--- src/rtl/alu_issue_pkg.sv ---
// Shared types and decode helpers for the ALU issue stage: instruction/register
// types, RV32I ALU match masks, instruction classification and immediate builders.
package alu_issue_pkg;

    typedef logic [31:0] instruction_t;
    typedef logic [31:0] register_t;

    // Field masks: opcode only, opcode+funct3, opcode+funct3+funct7.
    localparam instruction_t M_OPC       = 32'h0000_007F;
    localparam instruction_t M_OPC_F3    = 32'h0000_707F;
    localparam instruction_t M_OPC_F3_F7 = 32'hFE00_707F;

    // Register-register ALU ops (match under M_OPC_F3_F7).
    localparam instruction_t M_ADD  = 32'h0000_0033;
    localparam instruction_t M_SUB  = 32'h4000_0033;
    localparam instruction_t M_SLL  = 32'h0000_1033;
    localparam instruction_t M_SLT  = 32'h0000_2033;
    localparam instruction_t M_SLTU = 32'h0000_3033;
    localparam instruction_t M_XOR  = 32'h0000_4033;
    localparam instruction_t M_SRL  = 32'h0000_5033;
    localparam instruction_t M_SRA  = 32'h4000_5033;
    localparam instruction_t M_OR   = 32'h0000_6033;
    localparam instruction_t M_AND  = 32'h0000_7033;

    // Register-immediate ALU ops (match under M_OPC_F3).
    localparam instruction_t M_ADDI  = 32'h0000_0013;
    localparam instruction_t M_SLTI  = 32'h0000_2013;
    localparam instruction_t M_SLTIU = 32'h0000_3013;
    localparam instruction_t M_XORI  = 32'h0000_4013;
    localparam instruction_t M_ORI   = 32'h0000_6013;
    localparam instruction_t M_ANDI  = 32'h0000_7013;

    // Immediate shifts (match under M_OPC_F3_F7; funct7 must be exact).
    localparam instruction_t M_SLLI = 32'h0000_1013;
    localparam instruction_t M_SRLI = 32'h0000_5013;
    localparam instruction_t M_SRAI = 32'h4000_5013;

    // Upper-immediate ops (match under M_OPC).
    localparam instruction_t M_LUI   = 32'h0000_0037;
    localparam instruction_t M_AUIPC = 32'h0000_0017;

    // Operand-source class of an instruction; CLS_NONE means not an ALU op.
    typedef enum logic [2:0] {
        CLS_NONE,
        CLS_REG,
        CLS_IMM,
        CLS_SHAMT,
        CLS_LUI,
        CLS_AUIPC
    } op_class_t;

    typedef enum logic [1:0] {
        IDLE,
        ISSUE,
        WAIT
    } issue_state_t;

    function automatic op_class_t decode_instr(input instruction_t i);
        op_class_t    c;
        instruction_t m1;
        instruction_t m3;
        instruction_t m7;
        m1 = i & M_OPC;
        m3 = i & M_OPC_F3;
        m7 = i & M_OPC_F3_F7;
        c  = CLS_NONE;
        if (m1 == M_LUI) begin
            c = CLS_LUI;
        end else if (m1 == M_AUIPC) begin
            c = CLS_AUIPC;
        end else if (m7 inside {M_ADD, M_SUB, M_SLL, M_SLT, M_SLTU,
                                M_XOR, M_SRL, M_SRA, M_OR, M_AND}) begin
            c = CLS_REG;
        end else if (m3 inside {M_ADDI, M_SLTI, M_SLTIU, M_XORI, M_ORI, M_ANDI}) begin
            c = CLS_IMM;
        end else if (m7 inside {M_SLLI, M_SRLI, M_SRAI}) begin
            c = CLS_SHAMT;
        end
        return c;
    endfunction

    function automatic logic is_alu_op(input instruction_t i);
        return decode_instr(i) != CLS_NONE;
    endfunction

    function automatic register_t imm_i(input instruction_t i);
        return {{20{i[31]}}, i[31:20]};
    endfunction

    function automatic register_t imm_u(input instruction_t i);
        return {i[31:12], 12'b0};
    endfunction

    function automatic register_t shamt_i(input instruction_t i);
        return {27'b0, i[24:20]};
    endfunction

endpackage

--- src/rtl/alu_issue_imm_gen.sv ---
// Combinational operand builder: classifies the incoming instruction and selects
// op1/op2 from register read data, the I/U immediates, the shift amount or the PC.
module alu_imm_gen
    import alu_issue_pkg::*;
(
    input  instruction_t instr,
    input  register_t    pc,
    input  register_t    rs1_data,
    input  register_t    rs2_data,
    output register_t    op1,
    output register_t    op2,
    output logic         is_alu
);

    op_class_t cls;

    assign cls    = decode_instr(instr);
    assign is_alu = (cls != CLS_NONE);

    // Operand mux keyed on instruction class; non-ALU instructions yield zeros.
    always_comb begin
        op1 = '0;
        op2 = '0;
        case (cls)
            CLS_REG: begin
                op1 = rs1_data;
                op2 = rs2_data;
            end
            CLS_IMM: begin
                op1 = rs1_data;
                op2 = imm_i(instr);
            end
            CLS_SHAMT: begin
                op1 = rs1_data;
                op2 = shamt_i(instr);
            end
            CLS_LUI: begin
                op1 = imm_u(instr);
                op2 = '0;
            end
            CLS_AUIPC: begin
                op1 = imm_u(instr);
                op2 = pc;
            end
            default: begin
                op1 = '0;
                op2 = '0;
            end
        endcase
    end

endmodule

--- src/rtl/alu_issue.sv ---
// ALU issue stage: accepts one instruction, builds operands from the regfile
// read ports, pulses the ALU enable for one cycle, then writes the registered
// ALU result back to rd. Only one op is ever in flight.
//
//  state | meaning
//  IDLE  | ready for a new instruction; illegal decode stays here
//  ISSUE | alu_enable high with latched instr/op1/op2
//  WAIT  | ALU result/exec flag valid; drive writeback or illegal
module alu_issue
    import alu_issue_pkg::*;
#(
    parameter bit trace = 1'b0
) (
    input  logic         clk,
    input  logic         rst,
    input  logic         in_valid,
    output logic         in_ready,
    input  instruction_t in_instr,
    input  register_t    in_pc,
    output logic [4:0]   rs1_addr,
    output logic [4:0]   rs2_addr,
    input  register_t    rs1_data,
    input  register_t    rs2_data,
    output logic         alu_enable,
    output instruction_t alu_instr,
    output register_t    alu_op1,
    output register_t    alu_op2,
    input  logic         alu_instr_exec,
    input  register_t    alu_result,
    output logic         wb_en,
    output logic [4:0]   wb_addr,
    output register_t    wb_data,
    output logic         illegal,
    output logic         busy
);

    issue_state_t state;
    register_t    gen_op1;
    register_t    gen_op2;
    logic         gen_is_alu;
    logic         illegal_dec;
    logic         in_wait;
    logic [4:0]   rd;

    // The regfile is read combinationally in the accept cycle.
    assign rs1_addr = in_instr[19:15];
    assign rs2_addr = in_instr[24:20];

    alu_imm_gen u_imm_gen (
        .instr    (in_instr),
        .pc       (in_pc),
        .rs1_data (rs1_data),
        .rs2_data (rs2_data),
        .op1      (gen_op1),
        .op2      (gen_op2),
        .is_alu   (gen_is_alu)
    );

    // Issue FSM with registered handshake, ALU drive and decode-illegal flag.
    always_ff @(posedge clk or posedge rst) begin
        if (rst) begin
            state       <= IDLE;
            in_ready    <= 1'b0;
            alu_enable  <= 1'b0;
            alu_instr   <= '0;
            alu_op1     <= '0;
            alu_op2     <= '0;
            illegal_dec <= 1'b0;
        end else begin
            alu_enable  <= 1'b0;
            illegal_dec <= 1'b0;
            case (state)
                IDLE: begin
                    in_ready <= 1'b1;
                    if (in_valid && in_ready) begin
                        if (gen_is_alu) begin
                            alu_instr  <= in_instr;
                            alu_op1    <= gen_op1;
                            alu_op2    <= gen_op2;
                            alu_enable <= 1'b1;
                            in_ready   <= 1'b0;
                            state      <= ISSUE;
                        end else begin
                            illegal_dec <= 1'b1;
                        end
                    end
                end
                ISSUE: begin
                    state <= WAIT;
                end
                WAIT: begin
                    in_ready <= 1'b1;
                    state    <= IDLE;
                end
                default: begin
                    in_ready <= 1'b0;
                    state    <= IDLE;
                end
            endcase
        end
    end

    // Writeback is driven straight from the registered ALU outputs during WAIT so
    // the regfile is updated on the same edge that re-opens the input; the next
    // accepted instruction therefore always reads the new value.
    assign in_wait = (state == WAIT);
    assign rd      = alu_instr[11:7];
    assign wb_en   = in_wait && alu_instr_exec && (rd != 5'd0);
    assign wb_addr = in_wait ? rd : 5'd0;
    assign wb_data = in_wait ? alu_result : '0;
    assign illegal = illegal_dec || (in_wait && !alu_instr_exec);
    assign busy    = (state != IDLE);

`ifndef SYNTHESIS
    // Optional simulation trace of accepted and retired instructions.
    always @(posedge clk) begin
        if (trace && !rst) begin
            if (state == IDLE && in_valid && in_ready) begin
                $display("alu_issue: accept pc=%h instr=%h alu=%0b", in_pc, in_instr, gen_is_alu);
            end
            if (state == WAIT) begin
                $display("alu_issue: retire instr=%h exec=%0b rd=%0d result=%h",
                         alu_instr, alu_instr_exec, rd, alu_result);
            end
        end
    end
`endif

endmodule

--- config.mk ---
export PLATFORM = ihp-sg13g2
export DESIGN_NAME = alu_issue
export DESIGN_NICKNAME = d
export VERILOG_FILES = /design/src/rtl/alu_issue_pkg.sv /design/src/rtl/alu_issue_imm_gen.sv /design/src/rtl/alu_issue.sv
export SDC_FILE = /design/constraint.sdc
export NUM_CORES = 1
export LEC_CHECK = 0
export ABC_AREA = 1
export BUFFER_PORTS_ARGS = -buffer_cell sg13g2_buf_2
export CORE_MARGIN = 20
export CORE_UTILIZATION = 37
export CTS_CLUSTER_SIZE = 4
export DETAILED_ROUTE_END_ITERATION = 8
export PLACE_DENSITY = 0.66
export SYNTH_ARGS = -nofsm -noshare
export SYNTH_HDL_FRONTEND = slang
export SYNTH_HIERARCHICAL = 1
export SYNTH_SLANG_ARGS = --single-unit
export TNS_END_PERCENT = 10
--- constraint.sdc ---
create_clock -name clk -period 2.5 [get_ports clk]
set_clock_uncertainty 0.1 [all_clocks]
set_input_delay 0.125 -clock clk [delete_from_list [all_inputs] [get_ports clk]]
set_output_delay 0.125 -clock clk [all_outputs]
set_load 0.05 [all_outputs]
==> summary.md <==
| Metric | Value |
|---|---|
| Status | complete, but fails checks |
| Failing checks | fanout limit |
| Synthesized area | 10,200 µm² |
| DR vias | 6,214 |
| CORE AREA | 26,900 µm² |
| Worst-case clock buffer depth | 2 |
| Worst skew pair latency | 300 ps |
| Detailed Place HPWL | 26.2 mm |
| Clock transition at the registers of the reported paths | 30 ps |
| Post-CTS setup buffers | 0 |
| Count leader, synth | nand2_1 |
| Maximum VDD drop | 0.00391 V |
| Max Freq | 0.456 GHz |
| Gpl congestion | 0.621 |
| First-pass GRT wire length | 47.8 mm |
| Slew @ Worst Pin | 605 ps |
| Post-synth top cells | 230 x nand2_1, 111 x nand3_1, 101 x dfrbpq_1, 43 x inv_1, 42 x nand2_2 |
| Fin. max-slew vios | 0 |
| Max-fanout violation count | 1 |
| FF+latch count, synth | 101 |
| WP data required | 2580 ps |
| Sequential power share | 53.3% |
| Internal power | 0.00352 W |
| P_leak | 855 nW |
| I/O Buffers | 311 |
| Slew headroom | 75.9% |
| Distinct cell type count of the synthesized netlist | 21 |
| Max cap viols | 0 |
| Comb pwr share | 13.0% |
| Total gr overflow | 0 |
| Post-synth top flop | dfrbpq_1 |
| Placement Cell Area | 13,000 µm² |
| Sw Pwr | 0.000876 W |
| Period utilization | 87.7% |
| Final Critical Period | 2190 ps |
| # setup viols final | 0 |
| Fin Setup TNS | 0 ps |
| Xor/xnor cell area share of the yosys netlist | 0.143% |
| Synth top area cells | dfrbpq_1 49%, nand2_1 16%, nand3_1 9.9% |
| Power Density | 291 nW/µm² |
| Initial Utilization | 37.8% |
| Final Instance Area | 15,100 µm² |
| Iter 0 DRT Violations | 281 |
| Final nets | 1,319 |
| Die width | 206 µm |
| Yosys warns | 4 |
| Non-Filler Instances | 1,164 |
| Drt pass-1 iters | 4 |
| Total length of routed wires | 33.0 mm |
| Synth top area share | 48.6% |
| Share of post-route cells with drive strength above 1 | 32.6% |
| Critical Path AT | 2270 ps |
| H-tree depth | 4 |
| Synth Instances | 719 |
| Compound-Gate Fraction of Synth Area | 5.45% |
| CP Capture Type | flip-flop |
| CTS Sinks | 101 |
| Die area | 42,400 µm² |
| Num CTS Buffers | 17 |
| Largest net degree at the start of global routing | 17 |
| Post-synthesis sequential area ratio | 48.6% |
| Total Power | 0.00440 W |
| Mux cell area share after synthesis | 0% |
| Tap cell count | 0 |
| Simple-gate area share of the yosys netlist | 37.2% |
| Routed vias/inst | 5.34 |
| Post-CTS Hold Fix Bufs | 79 |
| Syn_nets | 883 |
| Resized cells post-CTS | 0 |
| CP max FO | 8 |
| Area growth from synthesis to layout | 48.2% |
| Wirelength per Cell | 28.4 µm |
| ANT nets after route | 0 |
| Initial antenna violation count | 0 |
| Cell taking the most area after synthesis | dfrbpq_1 |
| Drt drc | 0 |
| Placed Cells | 1,057 |
| Hold WS | 17.5 ps |
| Tot GR Track Use | 10.2% |
| Num ports | 312 |
| Cell row count | 43 |
| Die height | 206 µm |
| Crit path launch type | input port |
| Antenna fix cells | 0 |
| Crit Path Category | input port to flip-flop |
| Hold Path Class | input port to flip-flop |
| Mapped Avg Cell Area | 14.2 µm² |
| Vias in the first global route | 6,389 |
| Sw frac | 19.9% |
| RSZ-0062 raised after global routing | no |
| CTS tree | done |
| Final Hold Viols | 0 |
| Largest family of logic cells by synthesized area | simple AND/OR/NAND/NOR gates |
| Clock power frac | 33.7% |
| CTS Root Cell | buf_8 |
[sequential cells by signal (all words and copies together) (netlist names)]
name	cells
alu_op1	32
alu_enable	1
alu_instr	32
alu_op2	32
illegal_dec	1
in_ready	1
state	2
[cell families (layout without fill, tap and decap cells)]
logic type / Yosys count / in the layout
XOR/XNOR: 1 / 1
buffers and inverters: 102 / 547
flip-flops: 101 / 101
AO/OA/AOI/OAI: 60 / 60
AND/OR/NAND/NOR: 455 / 455
[layout by cell type, fill, tap and decap left out]
cell | synthesis | final
nor2b_2 | 1 | 1
nor4_1 | 1 | 1
nand2_1 | 230 | 230
nand3_1 | 111 | 111
nor3_1 | 4 | 4
nor2_1 | 9 | 9
buf_16 | 0 | 16
xnor2_1 | 1 | 1
nand2b_1 | 3 | 3
nor2_2 | 4 | 4
o21ai_1 | 29 | 29
nand2_2 | 42 | 42
buf_2 | 18 | 316
and2_1 | 13 | 13
buf_8 | 10 | 1
inv_1 | 43 | 54
nor2b_1 | 37 | 37
a21oi_1 | 25 | 25
a22oi_1 | 6 | 6
buf_1 | 28 | 81
dfrbpq_1 | 101 | 101
dlygate4sd3_1 | 0 | 79
[layout make-up]
class,instances,area [µm²]
clock buffer,17,749
timing repair buffer,476,4740
sequential,101,4950
clock inverter,11,59.9
inverter,43,234
fill,1510,11800
multi-input combinational,516,4350
[stage by stage]
step / util [%] / worst slack, ps
2_1_floorplan: - / 329
3_3_place_gp: 48.3 / 494
3_5_place_dp: 48.3 / 402
4_1_cts: 56.1 / 348
5_1_grt: 56.1 / 167
6_report: 56.1 / 308
[worst paths after layout]
check | from | to | cells after the start | slack, ps
max in group asynchronous | rst | alu_instr[22]$_DFFE_PP0P_ | 4 | 1660
worst min-delay path | rs2_data[23] | alu_op2[23]$_DFFE_PP0P_ | 5 | 20
worst max register to register | state[1]$_DFFE_PP0P_ | alu_instr[11]$_DFFE_PP0P_ | 6 | 1050
min in group asynchronous | rst | alu_op1[1]$_DFFE_PP0P_ | 2 | 110
worst max-delay path | in_instr[26] | alu_op1[0]$_DFFE_PP0P_ | 15 | 310
worst min register to register | alu_instr[6]$_DFFE_PP0P_ | alu_instr[6]$_DFFE_PP0P_ | 2 | 180
[power groups by stage]
stage | clock network, W | logic (W) | registers (W)
detailed placement | 0 | 0.000492 | 0.00236
finish | 0.00148 | 0.000571 | 0.00234
global route | 0.00157 | 0.000603 | 0.00235
floorplan | 0 | 0.000124 | 0.00252
global placement | 0 | 0.000488 | 0.00236
CTS | 0.00150 | 0.000568 | 0.00234
[worst max-delay path: stages]
cell and delay, ps:
dlygate4sd3_1 370, buf_2 100, nor2_1 90, nand3_1 130
nor2_2 180, nand3_1 100, buf_1 130, nand3_1 80
nor2b_2 200, buf_2 160, buf_2 140, buf_1 140
buf_1 180, nand3_1 100, nand2_1 50
[per-layer routing]
layer	global-route usage, %	up-vias	routed length [µm]
Metal5	0	-	0
Metal2	24.7	2856	16700
Metal3	16.8	122	15700
Metal1	-	3236	-
Metal4	0	0	666
Power figures use the tool's default switching activity.
